===== src/rtl/ita_bridge_pkg.sv =====
// Shared definitions for the ITA peripheral bridge: FSM encoding, default
// slave region decode constants and the error-completion read data.
package ita_bridge_pkg;

  typedef enum logic [1:0] {
    ST_IDLE = 2'd0,
    ST_REQ  = 2'd1,
    ST_RESP = 2'd2
  } ita_state_e;

  localparam logic [31:0] ITA_SLV0_BASE = 32'h1000_0000;
  localparam logic [31:0] ITA_SLV0_MASK = 32'hFFFF_F000;
  localparam logic [31:0] ITA_SLV1_BASE = 32'h1000_1000;
  localparam logic [31:0] ITA_SLV1_MASK = 32'hFFFF_F000;

  // Read data returned on error completions (sliced to XLEN by users)
  localparam logic [63:0] ITA_ERR_RDATA = 64'h0;

  // A command is legal when exactly one of write/read is requested
  function automatic logic ita_cmd_legal(input logic wr, input logic rd);
    return wr ^ rd;
  endfunction

endpackage


===== src/rtl/ita_addr_dec.sv =====
// Combinational two-region address decoder: one-hot slave select plus miss
// flag. Slave 0 has priority when both regions match.
module ita_addr_dec
  import ita_bridge_pkg::*;
#(
  parameter int              AW      = 32,
  parameter logic [AW-1:0]   S0_BASE = AW'(ITA_SLV0_BASE),
  parameter logic [AW-1:0]   S0_MASK = AW'(ITA_SLV0_MASK),
  parameter logic [AW-1:0]   S1_BASE = AW'(ITA_SLV1_BASE),
  parameter logic [AW-1:0]   S1_MASK = AW'(ITA_SLV1_MASK)
) (
  input  logic [AW-1:0] addr,
  output logic [1:0]    sel,
  output logic          miss
);

  logic hit0_s;
  logic hit1_s;

  assign hit0_s = ((addr & S0_MASK) == S0_BASE);
  assign hit1_s = ((addr & S1_MASK) == S1_BASE);
  assign miss   = ~(hit0_s | hit1_s);

  // Priority-encode the region hits into a one-hot select
  always_comb begin
    sel = 2'b00;
    if (hit0_s) begin
      sel = 2'b01;
    end else if (hit1_s) begin
      sel = 2'b10;
    end else begin
      sel = 2'b00;
    end
  end

endmodule


===== src/rtl/ita_bridge.sv =====
// ITA peripheral bridge: accepts one LSU non-RAM access, decodes it to one of
// two slaves, forwards it with valid/ready and returns a one-cycle completion.
// Decode misses, illegal commands and slave timeouts complete with zero data
// and are logged in sticky error registers.
// Optional feature macro: ITA_TIMEOUT_EN (REQ timeout counter and abort).
module ita_bridge
  import ita_bridge_pkg::*;
#(
  parameter int                 PC_SIZE   = 32,
  parameter int                 XLEN      = 32,
  parameter logic [PC_SIZE-1:0] SLV0_BASE = PC_SIZE'(ITA_SLV0_BASE),
  parameter logic [PC_SIZE-1:0] SLV0_MASK = PC_SIZE'(ITA_SLV0_MASK),
  parameter logic [PC_SIZE-1:0] SLV1_BASE = PC_SIZE'(ITA_SLV1_BASE),
  parameter logic [PC_SIZE-1:0] SLV1_MASK = PC_SIZE'(ITA_SLV1_MASK),
  parameter int                 TIMEOUT   = 16
) (
  input  logic               clk,
  input  logic               rst,
  input  logic               ita_i_valid,
  input  logic               ita_i_wr,
  input  logic               ita_i_rd,
  input  logic [PC_SIZE-1:0] ita_i_addr,
  input  logic [XLEN-1:0]    ita_i_wdata,
  output logic [XLEN-1:0]    ita_o_rdata,
  output logic               ita_o_ready,
  output logic [1:0]         slv_o_sel,
  output logic               slv_o_valid,
  output logic               slv_o_wr,
  output logic               slv_o_rd,
  output logic [PC_SIZE-1:0] slv_o_addr,
  output logic [XLEN-1:0]    slv_o_wdata,
  input  logic [XLEN-1:0]    slv0_i_rdata,
  input  logic [XLEN-1:0]    slv1_i_rdata,
  input  logic               slv0_i_ready,
  input  logic               slv1_i_ready,
  input  logic               err_i_clr,
  output logic               bridge_o_err,
  output logic [PC_SIZE-1:0] bridge_o_err_addr
);

  localparam logic [XLEN-1:0] ERR_RDATA = ITA_ERR_RDATA[XLEN-1:0];

  ita_state_e         state_r, state_nxt;
  logic [1:0]         sel_r, sel_nxt, dec_sel_s;
  logic               dec_miss_s;
  logic               valid_r, ready_r;
  logic [XLEN-1:0]    rdata_r, rdata_nxt;
  logic               wr_r, rd_r;
  logic [PC_SIZE-1:0] addr_r;
  logic [XLEN-1:0]    wdata_r;
  logic               err_r, err_set_s;
  logic [PC_SIZE-1:0] err_addr_r, err_addr_s;
  logic               slv_ready_s;
  logic [XLEN-1:0]    slv_rdata_s;
  logic               tmo_hit_s;

  ita_addr_dec #(
    .AW      (PC_SIZE),
    .S0_BASE (SLV0_BASE),
    .S0_MASK (SLV0_MASK),
    .S1_BASE (SLV1_BASE),
    .S1_MASK (SLV1_MASK)
  ) u_dec (
    .addr (ita_i_addr),
    .sel  (dec_sel_s),
    .miss (dec_miss_s)
  );

  // Only the selected slave is observed; sel_r is zero outside REQ
  assign slv_ready_s = (sel_r[0] & slv0_i_ready) | (sel_r[1] & slv1_i_ready);
  assign slv_rdata_s = sel_r[0] ? slv0_i_rdata : slv1_i_rdata;

`ifdef ITA_TIMEOUT_EN
  localparam int              TMO_W    = $clog2(TIMEOUT + 1);
  localparam logic [TMO_W-1:0] TMO_LAST = TMO_W'(TIMEOUT - 1);
  logic [TMO_W-1:0] tmo_cnt_r;

  // Count REQ cycles; zero whenever not in REQ so each entry starts fresh
  always_ff @(posedge clk or posedge rst) begin
    if (rst) begin
      tmo_cnt_r <= {TMO_W{1'b0}};
    end else if (state_r == ST_REQ) begin
      tmo_cnt_r <= tmo_cnt_r + TMO_W'(1);
    end else begin
      tmo_cnt_r <= {TMO_W{1'b0}};
    end
  end

  assign tmo_hit_s = (tmo_cnt_r == TMO_LAST);
`else
  assign tmo_hit_s = 1'b0;
`endif

  // Next-state, next-output and error-event decode
  always_comb begin
    state_nxt  = state_r;
    sel_nxt    = 2'b00;
    rdata_nxt  = ERR_RDATA;
    err_set_s  = 1'b0;
    err_addr_s = addr_r;
    case (state_r)
      ST_IDLE: begin
        if (ita_i_valid) begin
          if (dec_miss_s || !ita_cmd_legal(ita_i_wr, ita_i_rd)) begin
            state_nxt  = ST_RESP;
            err_set_s  = 1'b1;
            err_addr_s = ita_i_addr;
          end else begin
            state_nxt = ST_REQ;
            sel_nxt   = dec_sel_s;
          end
        end else begin
          state_nxt = ST_IDLE;
        end
      end
      ST_REQ: begin
        if (slv_ready_s) begin
          state_nxt = ST_RESP;
          rdata_nxt = rd_r ? slv_rdata_s : ERR_RDATA;
        end else if (tmo_hit_s) begin
          state_nxt = ST_RESP;
          err_set_s = 1'b1;
        end else begin
          state_nxt = ST_REQ;
          sel_nxt   = sel_r;
        end
      end
      ST_RESP: begin
        state_nxt = ST_IDLE;
      end
      default: begin
        state_nxt = ST_IDLE;
      end
    endcase
  end

  // State and handshake output registers
  always_ff @(posedge clk or posedge rst) begin
    if (rst) begin
      state_r <= ST_IDLE;
      sel_r   <= 2'b00;
      valid_r <= 1'b0;
      ready_r <= 1'b0;
      rdata_r <= {XLEN{1'b0}};
    end else begin
      state_r <= state_nxt;
      sel_r   <= sel_nxt;
      valid_r <= (state_nxt == ST_REQ);
      ready_r <= (state_nxt == ST_RESP);
      rdata_r <= rdata_nxt;
    end
  end

  // Capture the command when it is accepted in IDLE
  always_ff @(posedge clk or posedge rst) begin
    if (rst) begin
      wr_r    <= 1'b0;
      rd_r    <= 1'b0;
      addr_r  <= {PC_SIZE{1'b0}};
      wdata_r <= {XLEN{1'b0}};
    end else if ((state_r == ST_IDLE) && ita_i_valid) begin
      wr_r    <= ita_i_wr;
      rd_r    <= ita_i_rd;
      addr_r  <= ita_i_addr;
      wdata_r <= ita_i_wdata;
    end
  end

  // Sticky error flag and first-error address; a new error beats a clear
  always_ff @(posedge clk or posedge rst) begin
    if (rst) begin
      err_r      <= 1'b0;
      err_addr_r <= {PC_SIZE{1'b0}};
    end else if (err_set_s) begin
      err_r <= 1'b1;
      if (!err_r || err_i_clr) begin
        err_addr_r <= err_addr_s;
      end
    end else if (err_i_clr) begin
      err_r      <= 1'b0;
      err_addr_r <= {PC_SIZE{1'b0}};
    end
  end

  assign ita_o_rdata       = rdata_r;
  assign ita_o_ready       = ready_r;
  assign slv_o_sel         = sel_r;
  assign slv_o_valid       = valid_r;
  assign slv_o_wr          = wr_r;
  assign slv_o_rd          = rd_r;
  assign slv_o_addr        = addr_r;
  assign slv_o_wdata       = wdata_r;
  assign bridge_o_err      = err_r;
  assign bridge_o_err_addr = err_addr_r;

endmodule


===== config.mk =====
export PLATFORM = ihp-sg13g2
export DESIGN_NAME = ita_bridge
export DESIGN_NICKNAME = d
export VERILOG_FILES = /design/src/rtl/ita_bridge_pkg.sv /design/src/rtl/ita_addr_dec.sv /design/src/rtl/ita_bridge.sv
export SDC_FILE = /design/constraint.sdc
export NUM_CORES = 1
export LEC_CHECK = 0
export BUFFER_PORTS_ARGS = -buffer_cell sg13g2_buf_2
export CORE_MARGIN = 18
export CORE_UTILIZATION = 48
export DETAILED_ROUTE_END_ITERATION = 8
export PLACE_DENSITY = 0.82
export SKIP_LAST_GASP = 1
export SLEW_MARGIN = 40
export SYNTH_ARGS = -nofsm -noshare
export SYNTH_HDL_FRONTEND = slang
export SYNTH_SLANG_ARGS = --single-unit

===== constraint.sdc =====
create_clock -name clk -period 2.9 [get_ports clk]
set_input_delay 0.145 -clock clk [delete_from_list [all_inputs] [get_ports clk]]
set_output_delay 0.145 -clock clk [all_outputs]
set_load 0.01 [all_outputs]

==> flow_summary.toml, run 1 <==
[flow_run]
maxCapViolCount = 0

[timing]
clock.fmax_mhz = 603
finalClockSkew_ns = 0.0238
final.min_clock_period_ns = 1.66
unrepaired_setup_endpoints_after_global_routing = "false"
report.final.slew_viol_count = 0
setup_violations = 0
setup_total_negative_slack_ns = 0
number_of_max_fanout_violations_in_the_final_report = 1
timing.max_slew.rel_slack_pct = 80.2
hold_viol = 0
fin_crit_sh_pct = 57.2
worst_slew_pin_slew_ns = 0.497

[detailed_routing]
first_pass_iteration_count_of_the_detailed_router = 5
route.final.wire_length_um = 29500
vias_per_cell = 5.73
remaining_drc_errors = 0
post_drt_wl_per_cell_um = 32.5
vias = 5205
final_antenna_net_count = 0
drtIter0Drc = 392

[min_path]
class_of_the_tightest_hold_or_removal_check = "in2reg"
capture_endpoint_of_the_worst_hold_path = "ita_o_rdata[2]"
worst_hold_path.num_cells = 3
min_from = "slv0_i_rdata[2]"

[cells_and_area]
design_area_sq_mm = 0.0157
insertedDiodeCount = 0
layout.nets = 1039
drive_gt1_share_pct = 35.7
area_growth_pct = 58.1
finalCoreUtilization_pct = 78.2

[clock_tree]
numClockSinks = 135
cts_resized = 0
clock_path_buffers = 3
clock_tree.root_cell = "buf_8"
numCtsBuffers = 49
cts.htree.levels = 5
worstSkewPairLatency_ns = 0.37
clkTransAtPathRegs_ns = 0.03
cts_hold_buf = 96
cts_tree = "done"
postCtsSetupRepairBufs = 0

[logic_synthesis]
syn-mean-instance-area_sq_um = 21.9
ys_dominant_reg_cell = "dfrbpq_1"
post_synth_num_cell_types = 26
synth_top_cells_by_count = "dfrbpq_1 (135), mux2_1 (65), nand2_1 (38)"
mappedNetlistArea_sq_mm = 0.00993
synth-seq-area-share_pct = 66.6
synth.area.top_cells = "dfrbpq_1 (67%), mux2_1 (12%), o21ai_1 (3.3%)"
post-synth-top-count-cell = "dfrbpq_1"
synth_top_cell_area_share_pct = 66.6
synthesis.instances = 453
synth.net_count = 589
synth_area_leader_cell = "dfrbpq_1"
ys.warnings.count = 1
synth_seq_cells = 135

[place]
io_buffer_count = 270
dp.final_hpwl_um = 19900
routability_congestion_estimate_from_global_placement = 0.576
placed_cell_area_sq_mm = 0.0125

[setup_path]
r2r.worst_path.cells = 7
r2r_setup_slack_ns = 1.24
number_of_cells_on_the_critical_path = 7
timing.critical_path.to_type = "register"
launch_instance_of_the_worst_register_to_register_path = "ita_o_ready"
rr_endpoint = "bridge_o_err_addr[11]"
crit_arrival_ns = 1.88
worst_path_max_delay_cell = "a221oi_1"
timing.critical_path.cells = "nor2_1 -> nand2_1 -> a221oi_1 -> buf_1 -> buf_1 -> nand2_1 -> o21ai_1"
timing.critical_path.max_delay_family = "compound AO/OA/AOI/OAI gates"
timing.setup.critical_path_class = "reg2reg"
critical_path.startpoint_type = "register"
critical_path.n_buffers_inverters = 2
cpPeakStageDelay_ns = 0.42
critPathMaxFanout = 8
critPathRequiredTime_ns = 3.12

[floorplanning]
starting_density_of_the_core_pct = 49.5
core_footprint_sq_mm = 0.0201
tapcell.inserted = 0
io_pins = 271
floorplan.rows = 37
die_width_um = 180
floorplan.die.height_um = 180
fp.dieArea_sq_mm = 0.0323

[pwr]
max-vdd-ir-drop_mv = 5.20
cellLeakagePower_nw = 447
power.density_cell_area_mw_per_mm2 = 364

[grt]
grt_antenna_before_repair = 0
gr-total-overflow = 0
grt_pass1_wl_um = 41800
grt.total_usage_pct = 11.9
largest_net_degree_at_the_start_of_global_routing = 17
first_global_vias = 5316

[run_status]
run_status = "finished, violations left"
violations_in_the_final_reports = "fanout limit"
-- how the worst max path moves through the flow --
stage / start / endpoint
2_1_floorplan: rst / bridge_o_err
3_3_place_gp: ita_o_ready / bridge_o_err_addr[2]
3_5_place_dp: ita_o_ready / bridge_o_err_addr[29]
4_1_cts: ita_o_ready / bridge_o_err_addr[29]
5_1_grt: ita_o_ready / bridge_o_err_addr[3]
6_report: ita_o_ready / bridge_o_err_addr[11]
-- flip-flops by register name, indices dropped and copies added (netlist names), 2 cells and up --
register	count
slv_o_sel	2
ita_o_rdata	32
slv_o_addr	32
slv_o_wdata	32
bridge_o_err_addr	32
-- stage by stage --
| step | worst slack (ns) | cells | hold slack, ns | total power [mW] |
|---|---|---|---|---|
| floorplan | 0.241 | 453 | 0.226 | 3.03 |
| global placement | 1.36 | 751 | 0.286 | 3.28 |
| detailed placement | 1.27 | 751 | 0.289 | 3.29 |
| CTS | 1.27 | 903 | 0.00110 | 5.69 |
| global route | 1.08 | 908 | 0.000320 | 5.89 |
| finish | 1.24 | 908 | 0.0142 | 5.72 |
-- kinds of logic after synthesis --
kind of cell,count (synthesis),share of synthesized area (%)
muxes,66,12.1
and+or+nand+nor,119,9.98
DFF,135,66.6
buffers and inverters,61,4.59
xor gates and xnor gates,1,0.146
AOI/OAI and AO/OA,71,6.61
-- cell usage in the layout (no fill, tap or decap), types with 33 or more instances in the layout --
cell,count
dfrbpq_1,135
buf_8,33
buf_1,55
inv_1,41
nor2b_1,34
buf_2,270
mux2_1,65
o21ai_1,36
nor2_1,34
dlygate4sd3_1,101
nand2_1,38
-- power by group --
part           internal, mW  total [mW]  switching [mW]
logic                 0.325       0.581           0.256
clock network          1.64        2.34           0.701
registers              2.73        2.80          0.0702
-- worst reg2reg max path, delay by kind of cell, from the launching register on --
family | cells | stage delay, ns
AO/OA/AOI/OAI | 2 | 0.48
buffers and inverters | 2 | 0.44
flip-flops | 1 | 0.19
AND/OR/NAND/NOR | 3 | 0.42
-- cell type report --
type | instances | area [sq um]
fillers | 704 | 4370
repair buffers | 426 | 4500
inverters | 34 | 185
clock buffers | 49 | 1500
multi-input cells | 257 | 2860
flip-flops and latches | 135 | 6610
clock inverters | 7 | 38.1
-- metal layers --
metal | vias up | routed length [um] | GRT usage (%)
Metal5 | - | 10 | 0
Metal4 | 2 | 1590 | 0.657
Metal3 | 207 | 10700 | 15.3
Metal2 | 2484 | 17200 | 33.8
Metal1 | 2512 | - | -
Note: power is estimated with default switching activity, not from simulation.
==> run 2: changes to the inputs <==
--- a/config.mk
+++ b/config.mk
@@ -7,9 +7,9 @@
 export LEC_CHECK = 0
 export BUFFER_PORTS_ARGS = -buffer_cell sg13g2_buf_2
 export CORE_MARGIN = 18
-export CORE_UTILIZATION = 48
+export CORE_UTILIZATION = 43
 export DETAILED_ROUTE_END_ITERATION = 8
-export PLACE_DENSITY = 0.82
+export PLACE_DENSITY = 0.77
 export SKIP_LAST_GASP = 1
 export SLEW_MARGIN = 40
 export SYNTH_ARGS = -nofsm -noshare
==> constraint.sdc (replaced) <==
create_clock -name clk -period 1.4 [get_ports clk]
set_input_delay 0.07 -clock clk [delete_from_list [all_inputs] [get_ports clk]]
set_output_delay 0.07 -clock clk [all_outputs]
set_load 0.01 [all_outputs]
==> run 2 against run 1 <==
The flow still finishes with violations (fanout limit). Non-clock buffer count grew 37. Largest cell class unchanged. Power is 110% higher. Clock skew fell by 0.0058 ns. Worst setup slack got worse by 1.2 ns. Global-route usage is 0.33 points lower. Maximum frequency rose by 25%. Critical endpoint is now ita_o_rdata[15]. Count of clock-buffer cells in the layout is the same. Via count increased by 2.7%. Cell area is 3.6% higher.
==> flow_summary.toml, run 2 (synthesis gave the netlist of run 1 again) <==
[detailed_routing]
vias = 5344
drtIter0Drc = 380
remaining_drc_errors = 0
final_antenna_net_count = 0
post_drt_wl_per_cell_um = 32.9
first_pass_iteration_count_of_the_detailed_router = 5
route.final.wire_length_um = 31100
vias_per_cell = 5.66

[setup_path]
crit_arrival_ns = 1.58
critPathRequiredTime_ns = 1.65
critical_path.n_buffers_inverters = 3
worst_path_max_delay_cell = "dlygate4sd3_1"
r2r_setup_slack_ns = 0.07
timing.critical_path.cells = "a22oi_1 -> nand3b_1 -> buf_2 -> buf_2 -> nor2_1 -> dlygate4sd3_1"
timing.critical_path.max_delay_family = "buffers and inverters"
worst_path_most_repeated_cell = "buf_2"
critPathMaxFanout = 8
cpPeakStageDelay_ns = 0.38
timing.setup.critical_path_class = "reg2reg"
critical_path.startpoint_type = "register"
timing.critical_path.to_type = "register"

[flow_run]
maxCapViolCount = 0

[cells_and_area]
drive_gt1_share_pct = 35.3
finish.cell_count_without_fillers = 945
insertedDiodeCount = 0
area_growth_pct = 63.8
most-common-layout-cells = "buf_2 (277), dfrbpq_1 (134), dlygate4sd3_1 (131), mux2_1 (65), buf_1 (54)"
mostFrequentLayoutCell = "buf_2"
fillerInstances = 855
layout.nets = 1076

[clock_tree]
postCtsSetupRepairBufs = 0
numCtsBuffers = 49
numClockSinks = 135
clock_tree.root_cell = "buf_8"
clock_path_buffers = 3
cts.htree.levels = 5
worstSkewPairLatency_ns = 0.37
clkTransAtPathRegs_ns = 0.03
cts_tree = "done"

[timing]
timing.max_slew.rel_slack_pct = 88.8
setup_violations = 0
worst_slew_pin_slew_ns = 0.280
setup_total_negative_slack_ns = 0
report.final.slew_viol_count = 0
clock.fmax_mhz = 750
finalClockSkew_ns = 0.0180
unrepaired_setup_endpoints_after_global_routing = "false"
fin_crit_sh_pct = 95.2
hold_viol = 0
final.min_clock_period_ns = 1.33
number_of_max_fanout_violations_in_the_final_report = 1

[floorplanning]
core_footprint_sq_mm = 0.0224
floorplan.die.height_um = 188
fp.dieArea_sq_mm = 0.0353
die_width_um = 188
starting_density_of_the_core_pct = 44.4
io_pins = 271
tapcell.inserted = 0
floorplan.rows = 39

[run_status]
run_status = "finished, violations left"
violations_in_the_final_reports = "fanout limit"

[grt]
grt_antenna_before_repair = 0
largest_net_degree_at_the_start_of_global_routing = 17
grt.total_usage_pct = 11.6
grt_pass1_wl_um = 45300
gr-total-overflow = 0
first_global_vias = 5487

[place]
routability_congestion_estimate_from_global_placement = 0.587
dp.final_hpwl_um = 20300
io_buffer_count = 270
numPlacedInstances = 758

[min_path]
class_of_the_tightest_hold_or_removal_check = "in2reg"

[pwr]
max-vdd-ir-drop_mv = 9.75
power.density_cell_area_mw_per_mm2 = 733
cellLeakagePower_nw = 568
run 2: cell count changes in the layout (fill, tap and decap cells not counted):
cell           delta
buf_4             +1
dfrbpq_2          +1
inv_1             -1
buf_2             +7
buf_1             -1
dlygate4sd3_1    +30
inv_4             +1
dfrbpq_1          -1
run 2: layer usage:
layer | global-route usage, % | part of all wire (%) | up-vias | wire (um)
Metal4 | 0.689 | 4.8 | 0 | 1490
Metal2 | 33.2 | 59 | 2571 | 18400
Metal1 | - | - | 2583 | -
Metal3 | 14.7 | 36 | 190 | 11200
Metal5 | 0 | 0 | - | 0
run 2: per-stage QoR:
step / hold WS, ns / power [mW] / setup slack [ns] / utilization [%] / area, sq um
after detailed placement: 0.243 / 6.83 / 0.111 / 56.3 / 12600
after floorplan: 0.151 / 6.25 / 0.355 / - / 9940
after global placement: 0.242 / 6.80 / 0.171 / 56.3 / 12600
after CTS: 0.0291 / 11.9 / 0.0262 / 72.7 / 16300
final: 0.0423 / 11.9 / 0.0675 / 72.8 / 16300
after global routing: 0.0577 / 12.3 / 0.00107 / 72.8 / 16300
run 2: final cells by class:
cell class / count / area [sq um] / share of cell area [%]
Clock buffer: 49 / 1500 / 9.25
Multi-Input combinational cell: 257 / 2860 / 17.6
Timing Repair Buffer: 463 / 5060 / 31.1
Clock inverter: 7 / 38.1 / 0.234
Sequential cell: 135 / 6620 / 40.7
Inverter: 34 / 191 / 1.17
run 2: final timing paths:
kind | from | end | cells after the start
max in group asynchronous | rst | bridge_o_err_addr[3] | 4
min reg2reg | bridge_o_err_addr[2] | bridge_o_err_addr[2] | 2
max reg2reg | slv_o_sel[0] | ita_o_rdata[15] | 6
max | slv_o_sel[0] | ita_o_rdata[15] | 6
min in group asynchronous | rst | bridge_o_err_addr[28] | 3
min | ita_i_valid | slv_o_sel[1] | 4
run 2: repair_timing:
action	in CTS	in global routing
endpoints found under the setup margin	0	11
resized for setup	0	4
endpoints found under the hold margin	133	0
hold buffers	131	0
run 2: report_power, final:
group	total, mW	switching, mW	internal [mW]
logic	1.27	0.546	0.721
clock network	4.86	1.46	3.40
registers	5.80	0.145	5.65
run 2: worst reg2reg max path, stage by stage (launching register included):
cell and delay [ns]:
dfrbpq_2 0.24, a22oi_1 0.13, nand3b_1 0.13, buf_2 0.13
buf_2 0.13, nor2_1 0.09, dlygate4sd3_1 0.38
==> run 3: changes to the inputs <==
--- a/config.mk
+++ b/config.mk
@@ -7,9 +7,10 @@
 export LEC_CHECK = 0
 export BUFFER_PORTS_ARGS = -buffer_cell sg13g2_buf_2
 export CORE_MARGIN = 18
-export CORE_UTILIZATION = 43
+export CORE_UTILIZATION = 48
 export DETAILED_ROUTE_END_ITERATION = 8
-export PLACE_DENSITY = 0.77
+export PLACE_DENSITY = 0.82
+export REMOVE_ABC_BUFFERS = 1
 export SKIP_LAST_GASP = 1
 export SLEW_MARGIN = 40
 export SYNTH_ARGS = -nofsm -noshare
==> constraint.sdc (replaced) <==
create_clock -name clk -period 1.35 [get_ports clk]
set_input_delay 0.0675 -clock clk [delete_from_list [all_inputs] [get_ports clk]]
set_output_delay 0.0675 -clock clk [all_outputs]
set_load 0.01 [all_outputs]
==> run 3 against run 2 <==
Non-clock buffer count is 6 higher. Hold slack improved by 0.0045 ns. Power is 4.0% higher. Register-to-register slack got worse by 0.03 ns. Largest cell class unchanged. Sequential power is 3.8% higher. Die area shrank 8.5%. Via count increased by 2.6%. Cell area increased by 0.86%. Final cell count grew 0.63%. Highest routed layer is now Metal5. The flow still finishes with violations (fanout limit). Clock power is 3% higher. Routed wire length increased by 7.4%. Sequential cell count did not move.
==> flow_summary.toml, run 3 (synthesis gave the netlist of run 1 again) <==
[timing]
hold_viol = 0
number_of_max_fanout_violations_in_the_final_report = 1
fin_crit_sh_pct = 96.9
timing.max_slew.rel_slack_pct = 90.1
final.min_clock_period_ns = 1.31
worst_slew_pin_slew_ns = 0.249
report.final.slew_viol_count = 0
setup_slack_ns = 0.0422
setup_total_negative_slack_ns = 0
finalClockSkew_ns = 0.0182
setup_violations = 0
unrepaired_setup_endpoints_after_global_routing = "false"
clock.fmax_mhz = 765

[setup_path]
rr_endpoint = "ita_o_rdata[26]"
timing.setup.critical_path_class = "reg2reg"
r2r_setup_slack_ns = 0.04
r2r.worst_path.cells = 6
launch_instance_of_the_worst_register_to_register_path = "slv_o_sel[0]"
critPathLaunch = "slv_o_sel[0]"
crit_arrival_ns = 1.55
critPathRequiredTime_ns = 1.59
timing.critical_path.to_type = "register"
critPathMaxFanout = 8
critical_path.startpoint_type = "register"
cp-endpoint = "ita_o_rdata[26]"

[detailed_routing]
vias = 5482
post_drt_wl_per_cell_um = 35.1
drt-metal2-wl_um = 16600
metal4RoutedLength_um = 2150
first_pass_iteration_count_of_the_detailed_router = 5
route.final.wire_length_um = 33400
dr_wl_metal3_um = 14600
remaining_drc_errors = 0
final_antenna_net_count = 0
vias_per_cell = 5.76
drtIter0Drc = 454

[place]
pre_cts_ws_ns = -0.0153
placed_cell_area_sq_mm = 0.0127
io_buffer_count = 270
routability_congestion_estimate_from_global_placement = 0.645
dp.final_hpwl_um = 20500
numPlacedInstances = 762

[clock_tree]
cts_tree = "done"
clock_tree.root_cell = "buf_8"
numCtsBuffers = 49
clkTransAtPathRegs_ns = 0.03
worstSkewPairLatency_ns = 0.37
cts.htree.levels = 5
numClockSinks = 135
clock_path_buffers = 3

[min_path]
class_of_the_tightest_hold_or_removal_check = "in2reg"

[floorplanning]
floorplan.rows = 37
fp.dieArea_sq_mm = 0.0323
die_width_um = 180
starting_density_of_the_core_pct = 49.5
io_pins = 271
tapcell.inserted = 0
floorplan.die.height_um = 180
core_footprint_sq_mm = 0.0201

[cells_and_area]
layout.nets = 1082
drive_gt1_share_pct = 36.6
finish.cell_count_without_fillers = 951
mostFrequentLayoutCell = "buf_2"
most-common-layout-cells = "buf_2 (285), dfrbpq_1 (134), dlygate4sd3_1 (131), mux2_1 (65), buf_1 (45)"
area_growth_pct = 65.2
insertedDiodeCount = 0
design_area_sq_mm = 0.0164

[run_status]
run_status = "finished, violations left"
violations_in_the_final_reports = "fanout limit"

[flow_run]
maxCapViolCount = 0

[grt]
gr-total-overflow = 0
grt_pass1_wl_um = 47600
grt.total_usage_pct = 13.6
first_global_vias = 5716
largest_net_degree_at_the_start_of_global_routing = 17
grt_antenna_before_repair = 0

[pwr]
cellLeakagePower_nw = 425
power.density_cell_area_mw_per_mm2 = 756
max-vdd-ir-drop_mv = 7.54
[run 3: worst max-delay path: stages, from the launching register on]
cell and delay (ns):
dfrbpq_2 0.22, buf_4 0.14, buf_2 0.13, buf_2 0.14
a21oi_1 0.10, nor2_1 0.07, dlygate4sd3_1 0.38
[run 3: final cells by class]
type	count	area (sq um)
sequential	135	6620
timing repair buffer	469	5200
fill	628	3670
multi-input combinational	257	2860
clock buffer	49	1500
inverter	34	185
clock inverter	7	38.1
[run 3: power breakdown]
| part | internal [mW] | switching [mW] |
|---|---|---|
| Sequential | 5.86 | 0.151 |
| Clock | 3.52 | 1.49 |
| Combinational | 0.767 | 0.602 |
[run 3: layer usage]
| layer | part of all wire, % | track usage, % |
|---|---|---|
| Metal2 | 50 | 33.9 |
| Metal5 | 0.15 | 0 |
| Metal4 | 6.5 | 1.41 |
| Metal3 | 44 | 20.6 |
[run 3: worst min path at each step]
stage,from,end,slack [ns],cells past startpoint
6_report,slv1_i_ready,ita_o_ready,0.05,4
5_1_grt,slv1_i_ready,ita_o_ready,0.06,4
4_1_cts,slv1_i_ready,ita_o_ready,0.01,4
3_5_place_dp,ita_i_addr[0],bridge_o_err_addr[0],0.24,3
3_3_place_gp,ita_i_addr[5],bridge_o_err_addr[5],0.23,3
2_1_floorplan,ita_i_addr[12],slv_o_sel[0],0.15,1
[run 3: timing repair]
action | CTS | global route
resized for setup | 0 | 11
hold buffers | 131 | 0
endpoints found under the setup margin | 0 | 42
setup buffers | 0 | 2
hold endpoints to repair | 133 | 0
[run 3: per-stage QoR]
step	hold WS (ns)	utilization (%)	power, mW
after floorplan	0.149	-	6.51
after global placement	0.233	63.2	7.07
after detailed placement	0.244	63.2	7.11
after CTS	0.0103	81.5	12.3
after global routing	0.0650	81.7	12.7
final	0.0467	81.7	12.4
